===== src/rtl/router_pkg.sv =====
// ============================================================================
// router_pkg : shared types, default sizes and helpers for the router output
//              port arbiter.
// Revision   : 1.0
// ============================================================================
`default_nettype none

package router_pkg;

  localparam int DEF_NUM_IPORT = 4;
  localparam int DEF_NUM_OPORT = 4;
  localparam int ADDR_W        = $clog2(DEF_NUM_OPORT);
  localparam int ISEL_W        = $clog2(DEF_NUM_IPORT);

  typedef logic [ISEL_W-1:0] iport_idx_t;
  typedef logic [ADDR_W-1:0] oport_idx_t;

  typedef enum logic [0:0] {
    S_IDLE  = 1'b0,
    S_OWNED = 1'b1
  } arb_state_t;

  // Round-robin successor of idx in a ring of n entries.
  function automatic int unsigned rr_next(input int unsigned idx, input int unsigned n);
    return (idx + 1 >= n) ? 0 : idx + 1;
  endfunction

endpackage

`default_nettype wire


===== src/rtl/router_rr_pick.sv =====
// ============================================================================
// router_rr_pick : combinational N-way round-robin picker; first candidate
//                  at or after i_ptr, wrapping.
// Revision       : 1.0
// ============================================================================
`default_nettype none

module router_rr_pick
  import router_pkg::*;
#(
  parameter  int N  = DEF_NUM_IPORT,
  localparam int IW = $clog2(N)
) (
  input  logic [N-1:0]  i_cand,
  input  logic [IW-1:0] i_ptr,
  output logic [N-1:0]  o_win,
  output logic [IW-1:0] o_win_idx,
  output logic          o_any
);

  logic found;

  always_comb begin
    found     = 1'b0;
    o_win     = '0;
    o_win_idx = '0;
    for (int k = 0; k < N; k++) begin
      if (!found && i_cand[(int'(i_ptr) + k) % N]) begin
        found                          = 1'b1;
        o_win[(int'(i_ptr) + k) % N]   = 1'b1;
        o_win_idx                      = IW'((int'(i_ptr) + k) % N);
      end
    end
    o_any = found;
  end

endmodule

`default_nettype wire


===== src/rtl/router_oport_arbiter.sv =====
// ============================================================================
// router_oport_arbiter : per-output round-robin ownership arbiter driving the
//                        crossbar selects. Optional ROUTER_ARB_WATCHDOG_EN
//                        forces release after WDOG_MAX owned cycles.
// Revision             : 1.0
// ============================================================================
`default_nettype none

module router_oport_arbiter
  import router_pkg::*;
#(
  parameter int NUM_IPORT = DEF_NUM_IPORT,
  parameter int NUM_OPORT = DEF_NUM_OPORT
`ifdef ROUTER_ARB_WATCHDOG_EN
  ,
  parameter int WDOG_MAX  = 1024
`endif
) (
  input  logic                                     clk,
  input  logic                                     reset_n,
  input  logic [NUM_IPORT-1:0]                     i_req,
  input  logic [NUM_IPORT*$clog2(NUM_OPORT)-1:0]   i_dst_addr,
  input  logic [NUM_IPORT-1:0]                     i_frame,
  output logic [NUM_IPORT-1:0]                     o_gnt,
  output logic [NUM_OPORT*$clog2(NUM_IPORT)-1:0]   o_sel,
  output logic [NUM_OPORT-1:0]                     o_sel_vld,
  output logic                                     o_wdog_err
);

  localparam int DST_W = $clog2(NUM_OPORT);
  localparam int IDX_W = $clog2(NUM_IPORT);

  arb_state_t           state_q [NUM_OPORT];
  arb_state_t           state_d [NUM_OPORT];
  logic [IDX_W-1:0]     owner_q [NUM_OPORT];
  logic [IDX_W-1:0]     owner_d [NUM_OPORT];
  logic [IDX_W-1:0]     ptr_q   [NUM_OPORT];
  logic [IDX_W-1:0]     ptr_d   [NUM_OPORT];
  logic [NUM_IPORT-1:0] cand    [NUM_OPORT];
  logic [NUM_IPORT-1:0] win     [NUM_OPORT];
  logic [IDX_W-1:0]     win_idx [NUM_OPORT];
  logic [NUM_OPORT-1:0] pick_any;
  logic [NUM_OPORT-1:0] wdog_hit;
  logic [NUM_IPORT-1:0] excl;

  logic [NUM_IPORT-1:0]       gnt_q, gnt_d;
  logic [NUM_OPORT*IDX_W-1:0] sel_q, sel_d;
  logic [NUM_OPORT-1:0]       vld_q, vld_d;

  // An input already granted anywhere can never contend, so it owns at most one output.
  always_comb begin
    for (int o = 0; o < NUM_OPORT; o++) begin
      for (int i = 0; i < NUM_IPORT; i++) begin
        cand[o][i] = i_req[i] && !gnt_q[i] && !excl[i] &&
                     (i_dst_addr[i*DST_W +: DST_W] == DST_W'(o));
      end
    end
  end

  for (genvar g = 0; g < NUM_OPORT; g++) begin : g_pick
    router_rr_pick #(.N(NUM_IPORT)) u_pick (
      .i_cand    (cand[g]),
      .i_ptr     (ptr_q[g]),
      .o_win     (win[g]),
      .o_win_idx (win_idx[g]),
      .o_any     (pick_any[g])
    );
  end

  always_comb begin
    gnt_d = '0;
    vld_d = '0;
    sel_d = sel_q;
    for (int o = 0; o < NUM_OPORT; o++) begin
      state_d[o] = state_q[o];
      owner_d[o] = owner_q[o];
      ptr_d[o]   = ptr_q[o];
      case (state_q[o])
        S_IDLE: begin
          if (pick_any[o]) begin
            state_d[o] = S_OWNED;
            owner_d[o] = win_idx[o];
            gnt_d      = gnt_d | win[o];
          end
        end
        default: begin
          if (!i_frame[owner_q[o]] || wdog_hit[o]) begin
            state_d[o] = S_IDLE;
            ptr_d[o]   = IDX_W'(rr_next(int'(unsigned'(owner_q[o])), NUM_IPORT));
          end else begin
            gnt_d[owner_q[o]] = 1'b1;
          end
        end
      endcase
      vld_d[o]                  = (state_d[o] == S_OWNED);
      sel_d[o*IDX_W +: IDX_W]   = owner_d[o];
    end
  end

  always_ff @(posedge clk or negedge reset_n) begin
    if (!reset_n) begin
      gnt_q <= '0;
      sel_q <= '0;
      vld_q <= '0;
      for (int o = 0; o < NUM_OPORT; o++) begin
        state_q[o] <= S_IDLE;
        owner_q[o] <= '0;
        ptr_q[o]   <= '0;
      end
    end else begin
      gnt_q <= gnt_d;
      sel_q <= sel_d;
      vld_q <= vld_d;
      for (int o = 0; o < NUM_OPORT; o++) begin
        state_q[o] <= state_d[o];
        owner_q[o] <= owner_d[o];
        ptr_q[o]   <= ptr_d[o];
      end
    end
  end

  assign o_gnt     = gnt_q;
  assign o_sel     = sel_q;
  assign o_sel_vld = vld_q;

`ifdef ROUTER_ARB_WATCHDOG_EN
  localparam int CNT_W = $clog2(WDOG_MAX + 1);

  logic [CNT_W-1:0]     wcnt_q [NUM_OPORT];
  logic [CNT_W-1:0]     wcnt_d [NUM_OPORT];
  logic [NUM_IPORT-1:0] blk_q, blk_d;
  logic                 wdog_q;

  // A frame ending in the same cycle is a normal release, not a watchdog event.
  always_comb begin
    blk_d = blk_q;
    for (int o = 0; o < NUM_OPORT; o++) begin
      wdog_hit[o] = (state_q[o] == S_OWNED) && i_frame[owner_q[o]] &&
                    (wcnt_q[o] == CNT_W'(WDOG_MAX - 1));
      wcnt_d[o]   = (state_q[o] == S_OWNED) ? wcnt_q[o] + CNT_W'(1) : '0;
      if (wdog_hit[o]) begin
        blk_d[owner_q[o]] = 1'b1;
      end
    end
    blk_d = blk_d & i_frame;
  end

  always_ff @(posedge clk or negedge reset_n) begin
    if (!reset_n) begin
      blk_q  <= '0;
      wdog_q <= 1'b0;
      for (int o = 0; o < NUM_OPORT; o++) begin
        wcnt_q[o] <= '0;
      end
    end else begin
      blk_q  <= blk_d;
      wdog_q <= |wdog_hit;
      for (int o = 0; o < NUM_OPORT; o++) begin
        wcnt_q[o] <= wcnt_d[o];
      end
    end
  end

  assign excl       = blk_q;
  assign o_wdog_err = wdog_q;
`else
  assign wdog_hit   = '0;
  assign excl       = '0;
  assign o_wdog_err = 1'b0;
`endif

endmodule

`default_nettype wire


===== config.mk =====
export PLATFORM = asap7
export DESIGN_NAME = router_oport_arbiter
export DESIGN_NICKNAME = d
export VERILOG_FILES = /design/src/rtl/router_pkg.sv /design/src/rtl/router_rr_pick.sv /design/src/rtl/router_oport_arbiter.sv
export SDC_FILE = /design/constraint.sdc
export NUM_CORES = 1
export LEC_CHECK = 0
export BUFFER_PORTS_ARGS = -buffer_cell BUFx3_ASAP7_75t_R
export CAP_MARGIN = 20
export CORE_ASPECT_RATIO = 1.5
export CORE_UTILIZATION = 55
export CORNER = BC
export DETAILED_ROUTE_END_ITERATION = 12
export GPL_TIMING_DRIVEN = 0
export PLACE_DENSITY = 0.79
export SLEW_MARGIN = 20
export SYNTH_ARGS = -nofsm -noshare
export SYNTH_HDL_FRONTEND = slang
export SYNTH_SLANG_ARGS = --single-unit

===== constraint.sdc =====
# times in ps, capacitances in fF
create_clock -name clk -period 240 [get_ports clk]
set_clock_uncertainty 15 [all_clocks]
set_input_delay 12 -clock clk [delete_from_list [all_inputs] [get_ports clk]]
set_output_delay 12 -clock clk [all_outputs]
set_load 0.5 [all_outputs]

* Word-level counts from Yosys, hierarchy flattened
Cells that the tools add are included. W data, S select, Z words.
Storage, ports and cells: register bits 36, bits of input ports 18
Cells by class: add/subtract/negate cells 16, $lt $le $gt $ge 44, eq/ne operators 12, multiplexer cells 176, bitwise operators 34, reduce and logical (&&, ||, !) cells 88
Operators with widths (count):
- $mux W4 | 28
- $mux W1 | 80
- $or A4 B4 Y4 | 18
- $mux W2 | 28
- $logic_and A1 B1 Y1 | 52
- $lt A3 B4 Y1 const B | 12
- $bmux W1 S2 | 20
- $demux W1 S2 | 20
- $ge A3 B1 Y1 const B | 12
- $lt A2 B3 Y1 const B | 8
- $reduce_or A2 Y1 | 12
- $add A2 B2 Y2 const B | 8
- $eq A2 B2 Y1 const B | 8
- $ge A2 B1 Y1 const B | 8
- $logic_not A1 Y1 | 16
- $add A2 B1 Y3 const B | 4
- $and A1 B1 Y1 const A | 12
- $ge A3 B3 Y1 const B | 4
- $add A2 B1 Y2 const B | 4
- $eq A2 B1 Y1 const B | 4
- $logic_not A2 Y1 | 4
- $reduce_and A2 Y1 | 4
- $not A1 Y1 | 4

* Depth between registers and ports, before layout
Gate-level depths: netlist of the first run.
depth in word-level cells 26, depth in mapped cells 7, mapped depth without buffers 5

* Hierarchy
A second synthesis of the first run with hierarchy kept.
Second synthesis, totals: cell total of the unflattened synthesis 322, area, all modules 38.389 µm²
Modules (own cells, without submodules):
- router_oport_arbiter | instances 1, cells an instance 202, area each 25.034 µm², sequential area each 9.098 µm²
- router_rr_pick at g_pick[0].u_pick ... | instances 3, cells an instance 29, area each 3.237 µm², sequential area each 0.000 µm²
- router_rr_pick at g_pick[3].u_pick | instances 1, cells an instance 33, area each 3.645 µm², sequential area each 0.000 µm²

* Worst setup path after synthesis of the first run
No wires, ideal clock.
path kind register -> register, start register gnt_q[2], in the netlist o_gnt[2], end register gnt_q[2], in the netlist o_gnt[2], library setup time 6.3 ps, data arrival time 178.0 ps, setup slack 40.7 ps, stages on the path, launching flop included 6, path buffers 0, period minus slack after synthesis 199.3 ps, path through DFFASRHQNx1 > AND2x2 > AO32x1 > OA31x2 > OA21x2 > OR5x1
Between the ends: cells in the longest elaborated chain, start to end 26, elaborated cells between the ends (all ways) 135
RTL lines:
- start, declared | line router_oport_arbiter.sv:46 | logic [NUM_IPORT-1:0] gnt_q, gnt_d;
- start signal, assigned | line router_oport_arbiter.sv:111 | gnt_q <= gnt_d;
- $logic_not A1 Y1 (*) | line router_oport_arbiter.sv:54 | cand[o][i] = i_req[i] && !gnt_q[i] && !excl[i] &&
- $logic_and A1 B1 Y1 (*) | line router_oport_arbiter.sv:54
- $logic_and A1 B1 Y1 | line router_oport_arbiter.sv:54
- $bmux W1 S2 | line router_rr_pick.sv:28 | if (!found && i_cand[(int'(i_ptr) + k) % N]) begin
- $mux W1 (not written as such) | line router_rr_pick.sv:28
- $mux W1 | line router_rr_pick.sv:28
- $logic_not A1 Y1 | line router_rr_pick.sv:28
- $logic_and A1 B1 Y1 | line router_rr_pick.sv:28
- [11 not listed]
- $mux W4 | line router_oport_arbiter.sv:78 | case (state_q[o])
- $or A4 B4 Y4 (on tied branches)
- $mux W4 (on tied branches) | line router_oport_arbiter.sv:80, router_oport_arbiter.sv:87
- $mux W4 | line router_oport_arbiter.sv:78
- $or A4 B4 Y4 (on tied branches)
- $mux W4 (on tied branches) | line router_oport_arbiter.sv:80, router_oport_arbiter.sv:87
- $mux W4 (*) | line router_oport_arbiter.sv:78
- via gnt_d[2] | line router_oport_arbiter.sv:46
The timed path passes the listed nets; every way through them passes the cells marked *. The select of a mux whose other input is x is not followed. A chain may end at the register's enable or synchronous reset.

* Worst setup path after layout of the first run
start register gnt_q[0], in the netlist o_gnt[0], end register gnt_q[2], in the netlist o_gnt[2]
The elaborated chain is that of the path after synthesis.

==> results of run 1 <==
per-stage QoR:
stage / setup slack (ps) / util (%) / total power, mW / cell area (µm²)
2_1_floorplan: 40.7 / - / 1.08 / 38.2
3_3_place_gp: 23.0 / 66.7 / 1.25 / 43.1
3_5_place_dp: 24.9 / 66.7 / 1.25 / 43.1
4_1_cts: 22.1 / 68.2 / 1.34 / 44.0
5_1_grt: 17.7 / 68.2 / 1.39 / 44.0
6_report: 21.9 / 68.2 / 1.34 / 44.0
cells in the final DEF, fill, tap and decap left out, types with 18 or more instances in the layout:
cell,Yosys,layout
DFFASRHQNx1,24,24
BUFx3,2,34
AND2x2,18,18
INVx1,36,36
TIEHIx1,1,24
NAND2x1,31,31
BUFx2,19,30
AO21x1,22,22
OA21x2,20,20
AND3x1,22,22
worst max-delay path by stage:
| stage | from | to | cells after the start |
|---|---|---|---|
| CTS | o_gnt[0] | o_gnt[2] | 5 |
| floorplan | o_gnt[2] | o_gnt[2] | 5 |
| global placement | o_gnt[0] | o_gnt[2] | 5 |
| detailed placement | o_gnt[0] | o_gnt[2] | 5 |
| global route | o_gnt[0] | o_gnt[2] | 5 |
| finish | o_gnt[0] | o_gnt[2] | 5 |
routing by layer:
layer | GRT usage, % | vias to the layer above
M1 | - | 1271
M2 | 21.9 | 1817
M3 | 22.6 | 225
M4 | 1.95 | 19
M5 | 1.70 | 0
M6 | 0 | 0
M7 | 0 | -
final cells by class:
cell class                 instances  area share [%]
multi-input combinational        232            56.1
tap                               72            4.77
sequential                        24            20.7
timing repair buffer              40            7.68
tie                               25            2.48
buffer                            22            3.87
inverter                          36            3.57
clock buffer                       4           0.894
state kept, by name, summed over array words and instances (netlist names):
name / cells
o_sel: 7
o_sel_vld: 3
owner_q: 1
ptr_q: 8
o_gnt: 4
state_q: 1
what timing repair did:
action	4_1_cts	5_1_grt
resized for setup	0	0
hold buffers	8	0
endpoints found under the hold margin	27	0
logic make-up after synthesis:
family	synth area share, %
AOI/OAI and AO/OA	34.2
xor gates and xnor gates	1.73
buffers and inverters	8.83
DFF	24.5
other	0.235
and+or+nand+nor	30.5
tightest hold or removal path, delay by kind of cell:
family,cells,cell delay (ps)
simple gates,1,31
buf+inv,1,13
compound gates,1,13
where the power goes:
part	leakage, nW	internal (mW)	switching [mW]	total, mW
clock network	0.283	0.0359	0.0473	0.0832
logic	22.4	0.455	0.489	0.944
registers	2.80	0.260	0.0543	0.314
total	25.5	0.750	0.591	1.34
==> impl_results.md, run 1 <==
* ANT nets after route at 0
* Vias in the first global route at 2,900
* N_diodes at 0
* Peak VDD IR at 0.00634 V
* Hold Slack at 1.80 ps
* R2R Setup Slk at 22 ps
* Crit path arrival time at 240 ps
* Gpl congestion at 0.600
* Delay-heaviest family, CP: simple AND/OR/NAND/NOR gates
* Die W at 8.71 µm
* Port buffer count at 32
* CTS Root Cell: BUFx2
* CP max-delay cell: DFFASRHQNx1
* Critical Path RT at 262 ps
* Fraction of registers with async set/reset at 100%
* Total grt overflow at 0
* RSZ-0062 raised after global routing: false
* Insertion delay to the later sink of the worst-skew pair at 38 ps
* Final setup TNS at 0 ps
* Maximum clock insertion buffer count at 2
* Die Ht at 12.1 µm
* CP peak stage delay at 64 ps
* All-layer global routing usage at 10.1%
* Post-Syn Area at 37.2 µm²
* Worst-path clk slew at 31 ps
* Worst-path cell chain: AND4x2 -> NOR2x2 -> AO222x2 -> AND3x1 -> OR5x1
* WS Path Type: flip-flop to flip-flop
* Top cell type's share of synthesized area at 24.5%
* Iter 0 DRT Violations at 113
* Fillers at 385
* Status: finished, final reports clean
* Via count at 3,332
* Largest net degree at the start of global routing at 25
* WL M2 at 296 µm
* Final wirelength at 867 µm
* Post-CTS Setup Bufs at 0
* Slew margin rel. at 74.4%
* Max-Cap Viols at 0
* Fin. max-slew vios at 0
* Dpl cells at 443
* Seq/Total Area, Yosys at 24.5%
* Crit path time final at 218 ps
* Main synth FF type: DFFASRHQNx1
* Most frequent cell after synthesis: INVx1
* DR WL/cell at 1.91 µm
* I/O pin cnt at 35
* Top cell types by occurrence after synthesis: 36 x INVx1, 31 x NAND2x1, 24 x DFFASRHQNx1, 22 x AND3x1, 22 x AO21x1
* R2r endpoint: o_gnt[2]
* CORE AREA at 64.6 µm²
* Path depth of the worst reg2reg path at 5
* CTS tree: built
* Yosys reg bits at 24
* Area growth from synthesis to layout at 18.5%
* Die footprint at 105 µm²
* CP bufs+invs at 0
* Cells after Synth at 316
* Hold Path Sink: o_gnt[0]
* Dpl hpwl at 688 µm
* Hold WC Path Type: input port to flip-flop
* M4 wire length at 83 µm
* Total clock sinks at 24
* Setup crit start kind: flip-flop
* Final Hold Viols at 0
* DRT Pass-1 Iters at 4
* Worst-Margin Slew at 82.0 ps
* Fin nets at 402
* Finished Layout Cells at 455
* Highest Signal Layer: M5
* Multi-input gate area at 24.7 µm²
* H-Tree Depth at 1
* Avg Inst Size Synth at 0.118 µm²
* Synth top area cells: DFFASRHQNx1 24%, NAND2x1 7.3%, OA21x2 5.5%
* Setup violations, final at 0
* Inserted Clock Buffers at 3
* Register area at 9.10 µm²
* Yosys warns at 1
* LEAKAGE at 25.5 nW
* CP Capture Type: flip-flop
* DRC Markers at 0
* DR vias/cell at 7.32
* P per Cell Area at 30,500 nW/µm²
* Max Fclk at 4580 MHz
* Leading area contributor after synthesis: DFFASRHQNx1
* Initial core utilization at 57.6%
* Crit-path max FO at 7
* Hold depth at 3
* Ratio of final minimum period to clock period at 90.9%
* DR WL M3 at 475 µm
* Min-delay src: i_frame[0]
* First-pass GRT wire length at 1390 µm
* Yosys cell types at 39
* Row Count at 36
* Ratio of cells with drive above 1 in the final layout at 36.3%
* R2r startpoint: o_gnt[0]
(Power assumes the default switching activity.)
==> inputs of run 2 (changes only) <==
- SKIP_CTS_REPAIR_TIMING: default -> 1
- clock period: 240 -> 241 ps (I/O delays scaled with it)
==> run 2 against run 1 <==
The flow now finishes with violations (negative hold slack); combinational power decreased by 0.4%; highest routed layer unchanged; total power decreased by 0.42%; first-iteration DRC count increased by 29%; sequential power about the same; core utilization decreased by 0.11 points; global-route usage decreased by 0.067 points; sequential share of layout area about the same; hold slack got worse by 3.2 ps; clock-buffer cell count unchanged; sequential cell count unchanged; die area unchanged; register-to-register slack about the same.
==> impl_results.md, run 2 (synthesis results as in run 1) <==
* Max Fclk at 4550 MHz (-0.85%)
* I/O pin cnt at 35 (unchanged)
* Final wirelength at 866 µm (-0.12%)
* Crit path arrival time at 241 ps (about the same)
* CTS Root Cell: BUFx2
* DRT Pass-1 Iters at 4 (unchanged)
* Die footprint at 105 µm² (unchanged)
* Final Hold Viols at 1 (+1)
* Port buffer count at 32 (unchanged)
* N_diodes at 0 (unchanged)
* Setup violations, final at 0 (unchanged)
* Worst-Margin Slew at 82.1 ps (+0.0586 ps)
* Total grt overflow at 0 (unchanged)
* Hold Slack at -1.42 ps (-3.21 ps)
* DRC Markers at 0 (unchanged)
* Commonest non-fill, non-tap cell in the layout: INVx1
* CP Capture Type: flip-flop
* Via count at 3,354 (+0.66%)
* Peak VDD IR at 0.00631 V (-0.52%)
* Finished Core Util at 68.1% (-0.11 points)
* Max-Cap Viols at 0 (unchanged)
* DR WL/cell at 1.91 µm (+0.10%)
* CTS tree: built
* Commonest cells after routing, fill and taps aside: 36 x INVx1, 34 x BUFx3, 31 x NAND2x1
* Largest net degree at the start of global routing at 25 (unchanged)
* CORE AREA at 64.6 µm² (unchanged)
* Total clock sinks at 24 (unchanged)
* LEAKAGE at 25.4 nW (-0.34%)
* Gpl congestion at 0.600 (unchanged)
* First-pass GRT wire length at 1380 µm (-1.0%)
* Hold WC Path Type: input port to flip-flop
* Iter 0 DRT Violations at 146 (+29%)
* Row Count at 36 (unchanged)
* Fin nets at 401 (-0.25%)
* Ratio of final minimum period to clock period at 91.3% (+0.40 points)
* Register bank with the most flops: ptr_q
* Vias in the first global route at 2,870 (-1.0%)
* Die W at 8.71 µm (unchanged)
* Area growth from synthesis to layout at 18.3%
* Failing checks: negative hold slack
* Insertion delay to the later sink of the worst-skew pair at 38 ps (about the same)
* Die Ht at 12.1 µm (unchanged)
* P per Cell Area at 30,400 nW/µm² (-0.25%)
* Ratio of cells with drive above 1 in the final layout at 36.1% (-0.17 points)
* Multi-input gate area at 24.7 µm² (unchanged)
* Path depth of the worst reg2reg path at 5 (unchanged)
* Initial core utilization at 57.6% (unchanged)
* Setup crit start kind: flip-flop
* Critical Path RT at 262 ps (about the same)
* Final setup TNS at 0 ps (unchanged)
* Number of flip-flops under the largest register name at 8 (unchanged)
* Fin. max-slew vios at 0 (unchanged)
* Hold depth at 5 (+2)
* Crit path time final at 220 ps (+1.87 ps)
* H-Tree Depth at 1 (unchanged)
* Worst-path clk slew at 31 ps (about the same)
* WS Path Type: flip-flop to flip-flop
* Maximum clock insertion buffer count at 2 (unchanged)
* RSZ-0062 raised after global routing: false
* Crit-path max FO at 7 (unchanged)
* Inserted Clock Buffers at 3 (unchanged)
* Register area at 9.10 µm² (unchanged)
* Fillers at 386 (+0.26%)
* Status: finished with violations
* Slew margin rel. at 74.4% (about the same)
* All-layer global routing usage at 10.0% (-0.067 points)
* DR vias/cell at 7.39 (+0.88%)
* Dpl hpwl at 688 µm (unchanged)
* ANT nets after route at 0 (unchanged)
[run 2: worst paths after layout]
path	to	from	slack [ps]
max	o_gnt[2]	o_gnt[0]	21
max reg2reg	o_gnt[2]	o_gnt[0]	21
min reg2reg	o_sel[1]	o_sel[1]	38
min	o_sel[2]	i_req[3]	-1
min in group asynchronous	ptr_q[6]	reset_n	11
max in group asynchronous	ptr_q[5]	reset_n	178
[run 2: final cells by class]
type / instances / area share [%]
Multi-Input combinational cell: 232 / 56.2
Sequential cell: 24 / 20.7
Timing Repair Buffer: 39 / 7.53
Tap cell: 72 / 4.77
Buffer: 22 / 3.88
Inverter: 36 / 3.58
Tie cell: 25 / 2.49
Clock buffer: 4 / 0.895
[run 2: report_power, final]
part           internal [mW]  switching, mW  leakage, nW
registers              0.259         0.0538         2.80
clock network         0.0358         0.0473        0.283
logic                  0.452          0.488         22.3
[run 2: stage by stage]
| step | power (mW) | cell area, µm² | setup slack [ps] | std cells |
|---|---|---|---|---|
| CTS | 1.33 | 43.5 | 23.1 | 447 |
| floorplan | 1.07 | 38.2 | 41.7 | 339 |
| detailed placement | 1.25 | 43.1 | 25.9 | 443 |
| finish | 1.34 | 44.0 | 21.0 | 454 |
| global placement | 1.24 | 43.1 | 24.0 | 443 |
| global route | 1.38 | 44.0 | 18.7 | 454 |
[run 2: per-layer routing]
metal	wire [µm]	part of all wire, %	up-vias	GRT usage (%)
M1	-	-	1269	-
M2	294	34	1813	21.7
M3	474	55	252	22.6
M4	84	9.7	20	1.95
M5	13	1.5	0	1.70
M6	0	0	0	0
M7	0	0	-	0
[run 2: worst max-delay path, stage by stage, from the launching register on]
cell and delay (ps):
DFFASRHQNx1 64, AND4x2 41, NAND2x1 16, AO222x2 31, AND3x1 13, OR5x1 36
==> inputs of run 3 (changes only) <==
==> constraint.sdc (replaced) <==
# times in ps, capacitances in fF
create_clock -name clk -period 241 [get_ports clk]
set_clock_uncertainty 15 [all_clocks]
set_input_delay 72.3 -clock clk [delete_from_list [all_inputs] [get_ports clk]]
set_output_delay 72.3 -clock clk [all_outputs]
set_load 0.5 [all_outputs]
==> run 3 against run 2 <==
Largest cell class unchanged; fmax fell by 3.8%; critical path depth fell by 3; critical path type is now flip-flop to primary output; total power fell by 0.17%; combinational power barely moved; largest power group unchanged; sequential power barely moved; the run now ends clean.
==> impl_results.md, run 3 (synthesis results as in run 1) <==
* Status: finished, final reports clean
* WS Path Type: flip-flop to primary output
* DRC Markers at 0 (unchanged)
* Maximum clock insertion buffer count at 2 (unchanged)
* Total grt overflow at 0 (unchanged)
* Worst-Margin Slew at 58.8 ps (-23.3 ps)
* Delay-heaviest family, CP: flip-flops
* CTS tree: built
* Ratio of final minimum period to clock period at 94.9% (+3.6 points)
* Placed cell area at 43.1 µm² (unchanged)
* DR vias/cell at 7.42 (+0.42%)
* Peak VDD IR at 0.00632 V (+0.13%)
* Dpl hpwl at 688 µm (unchanged)
* Slew margin rel. at 81.6% (+7.3 points)
* Final Hold Viols at 0 (-1)
* Sw power at 0.588 mW (about the same)
* Fin nets at 394 (-1.7%)
* Worst-path cell chain: INVx1 -> BUFx3
* Ratio of cells with drive above 1 in the final layout at 34.9% (-1.2 points)
* Number of flip-flops under the largest register name at 8 (unchanged)
* Register bank with the most flops: ptr_q
* Final wirelength at 867 µm (+0.12%)
* CTS Root Cell: BUFx2
* DR WL/cell at 1.94 µm (+1.7%)
* Inserted Clock Buffers at 3 (unchanged)
* Setup crit start kind: flip-flop
* Crit-path max FO at 6 (-1)
* CORE AREA at 64.6 µm² (unchanged)
* CP Capture Type: primary output
* I/O pin cnt at 35 (unchanged)
* Final Power at 1.33 mW (-0.17%)
* Clock power frac at 6.2% (about the same)
* Finished Core Util at 67.3% (-0.79 points)
* Proportion of power drawn by combinational gates at 70.3% (about the same)
* Crit path arrival time at 141 ps (-100 ps)
* Crit path time final at 229 ps (+8.74 ps)
* Max-Cap Viols at 0 (unchanged)
* Sw Share at 44.1% (about the same)
* Largest net degree at the start of global routing at 25 (unchanged)
* Die Ht at 12.1 µm (unchanged)
* First-pass GRT wire length at 1380 µm (unchanged)
* Row Count at 36 (unchanged)
* N_diodes at 0 (unchanged)
* Internal power at 0.745 mW (-0.25%)
* Commonest non-fill, non-tap cell in the layout: INVx1
* CP bufs+invs at 2 (+2)
* RSZ-0062 raised after global routing: false
* Vias in the first global route at 2,870 (unchanged)
* Final Instance Area at 43.5 µm² (-1.2%)
* Total clock sinks at 24 (unchanged)
* P per Cell Area at 30,700 nW/µm² (+1.0%)
* Gpl congestion at 0.600 (unchanged)
* ANT nets after route at 0 (unchanged)
* LEAKAGE at 25.1 nW (-1.2%)
* Die footprint at 105 µm² (unchanged)
* Iter 0 DRT Violations at 112 (-23%)
* All-layer global routing usage at 10.0% (unchanged)
* Commonest cells after routing, fill and taps aside: 36 x INVx1, 34 x BUFx3, 31 x NAND2x1
* CP max-delay cell: DFFASRHQNx1
* Hold Slack at 18.7 ps (+20.2 ps)
* H-Tree Depth at 1 (unchanged)
* Max Fclk at 4370 MHz (-3.8%)
* Fin. max-slew vios at 0 (unchanged)
* Via count at 3,316 (-1.1%)
* CP peak stage delay at 61 ps (-3 ps)
* Insertion delay to the later sink of the worst-skew pair at 38 ps (about the same)
* Critical Path RT at 154 ps (-108 ps)
* Area growth from synthesis to layout at 16.9%
* Hold WC Path Type: input port to asynchronous set/reset pin
* Die W at 8.71 µm (unchanged)
* Port buffer count at 32 (unchanged)
* Initial core utilization at 57.6% (unchanged)
* Setup violations, final at 0 (unchanged)
* DRT Pass-1 Iters at 4 (unchanged)
* Worst-path clk slew at 32 ps (about the same)
* Reg power frac at 23.4% (about the same)
## run 3: metal layers
metal | track usage [%] | wire, µm
M6 | 0 | 0
M4 | 1.95 | 86
M3 | 22.6 | 470
M7 | 0 | 0
M2 | 21.7 | 295
M5 | 1.70 | 14
## run 3: final timing paths
check	start	endpoint	slack, ps	cells past startpoint
hold reg to reg	o_sel[1]	o_sel[1]	38	1
hold / removal	reset_n	ptr_q[2]	19	1
setup reg to reg	o_gnt[0]	o_gnt[2]	23	5
min in group clk	o_sel[1]	o_sel[1]	38	1
setup / recovery	o_sel_vld[2]	o_sel_vld[2]	12	2
max in group asynchronous	reset_n	ptr_q[5]	174	1
## run 3: layout make-up
type                            instances  area, µm²
Buffer                                 22       1.71
Clock buffer                            4      0.394
Fill cell                             385       21.1
Inverter                               36       1.57
Multi-Input combinational cell        232       24.7
Sequential cell                        24       9.10
Tap cell                               72       2.10
Tie cell                               25       1.09
Timing Repair Buffer                   32       2.80
## run 3: power by group through the flow
| stage | clock network [mW] | logic (mW) | registers (mW) |
|---|---|---|---|
| 2_1_floorplan | 0 | 0.763 | 0.307 |
| 3_3_place_gp | 0 | 0.925 | 0.316 |
| 4_1_cts | 0.0845 | 0.934 | 0.312 |
| 5_1_grt | 0.0879 | 0.975 | 0.317 |
| 6_report | 0.0831 | 0.938 | 0.312 |
| 3_5_place_dp | 0 | 0.932 | 0.317 |
## run 3: metrics by stage
stage | setup WS (ps) | TNS (ps) | instances
6_report | 12.3 | 0 | 447
5_1_grt | 7.11 | 0 | 447
4_1_cts | 11.9 | 0 | 447
3_5_place_dp | -3.30 | -6.40 | 443
3_3_place_gp | -2.85 | -5.31 | 443
2_1_floorplan | 13.8 | 0 | 339
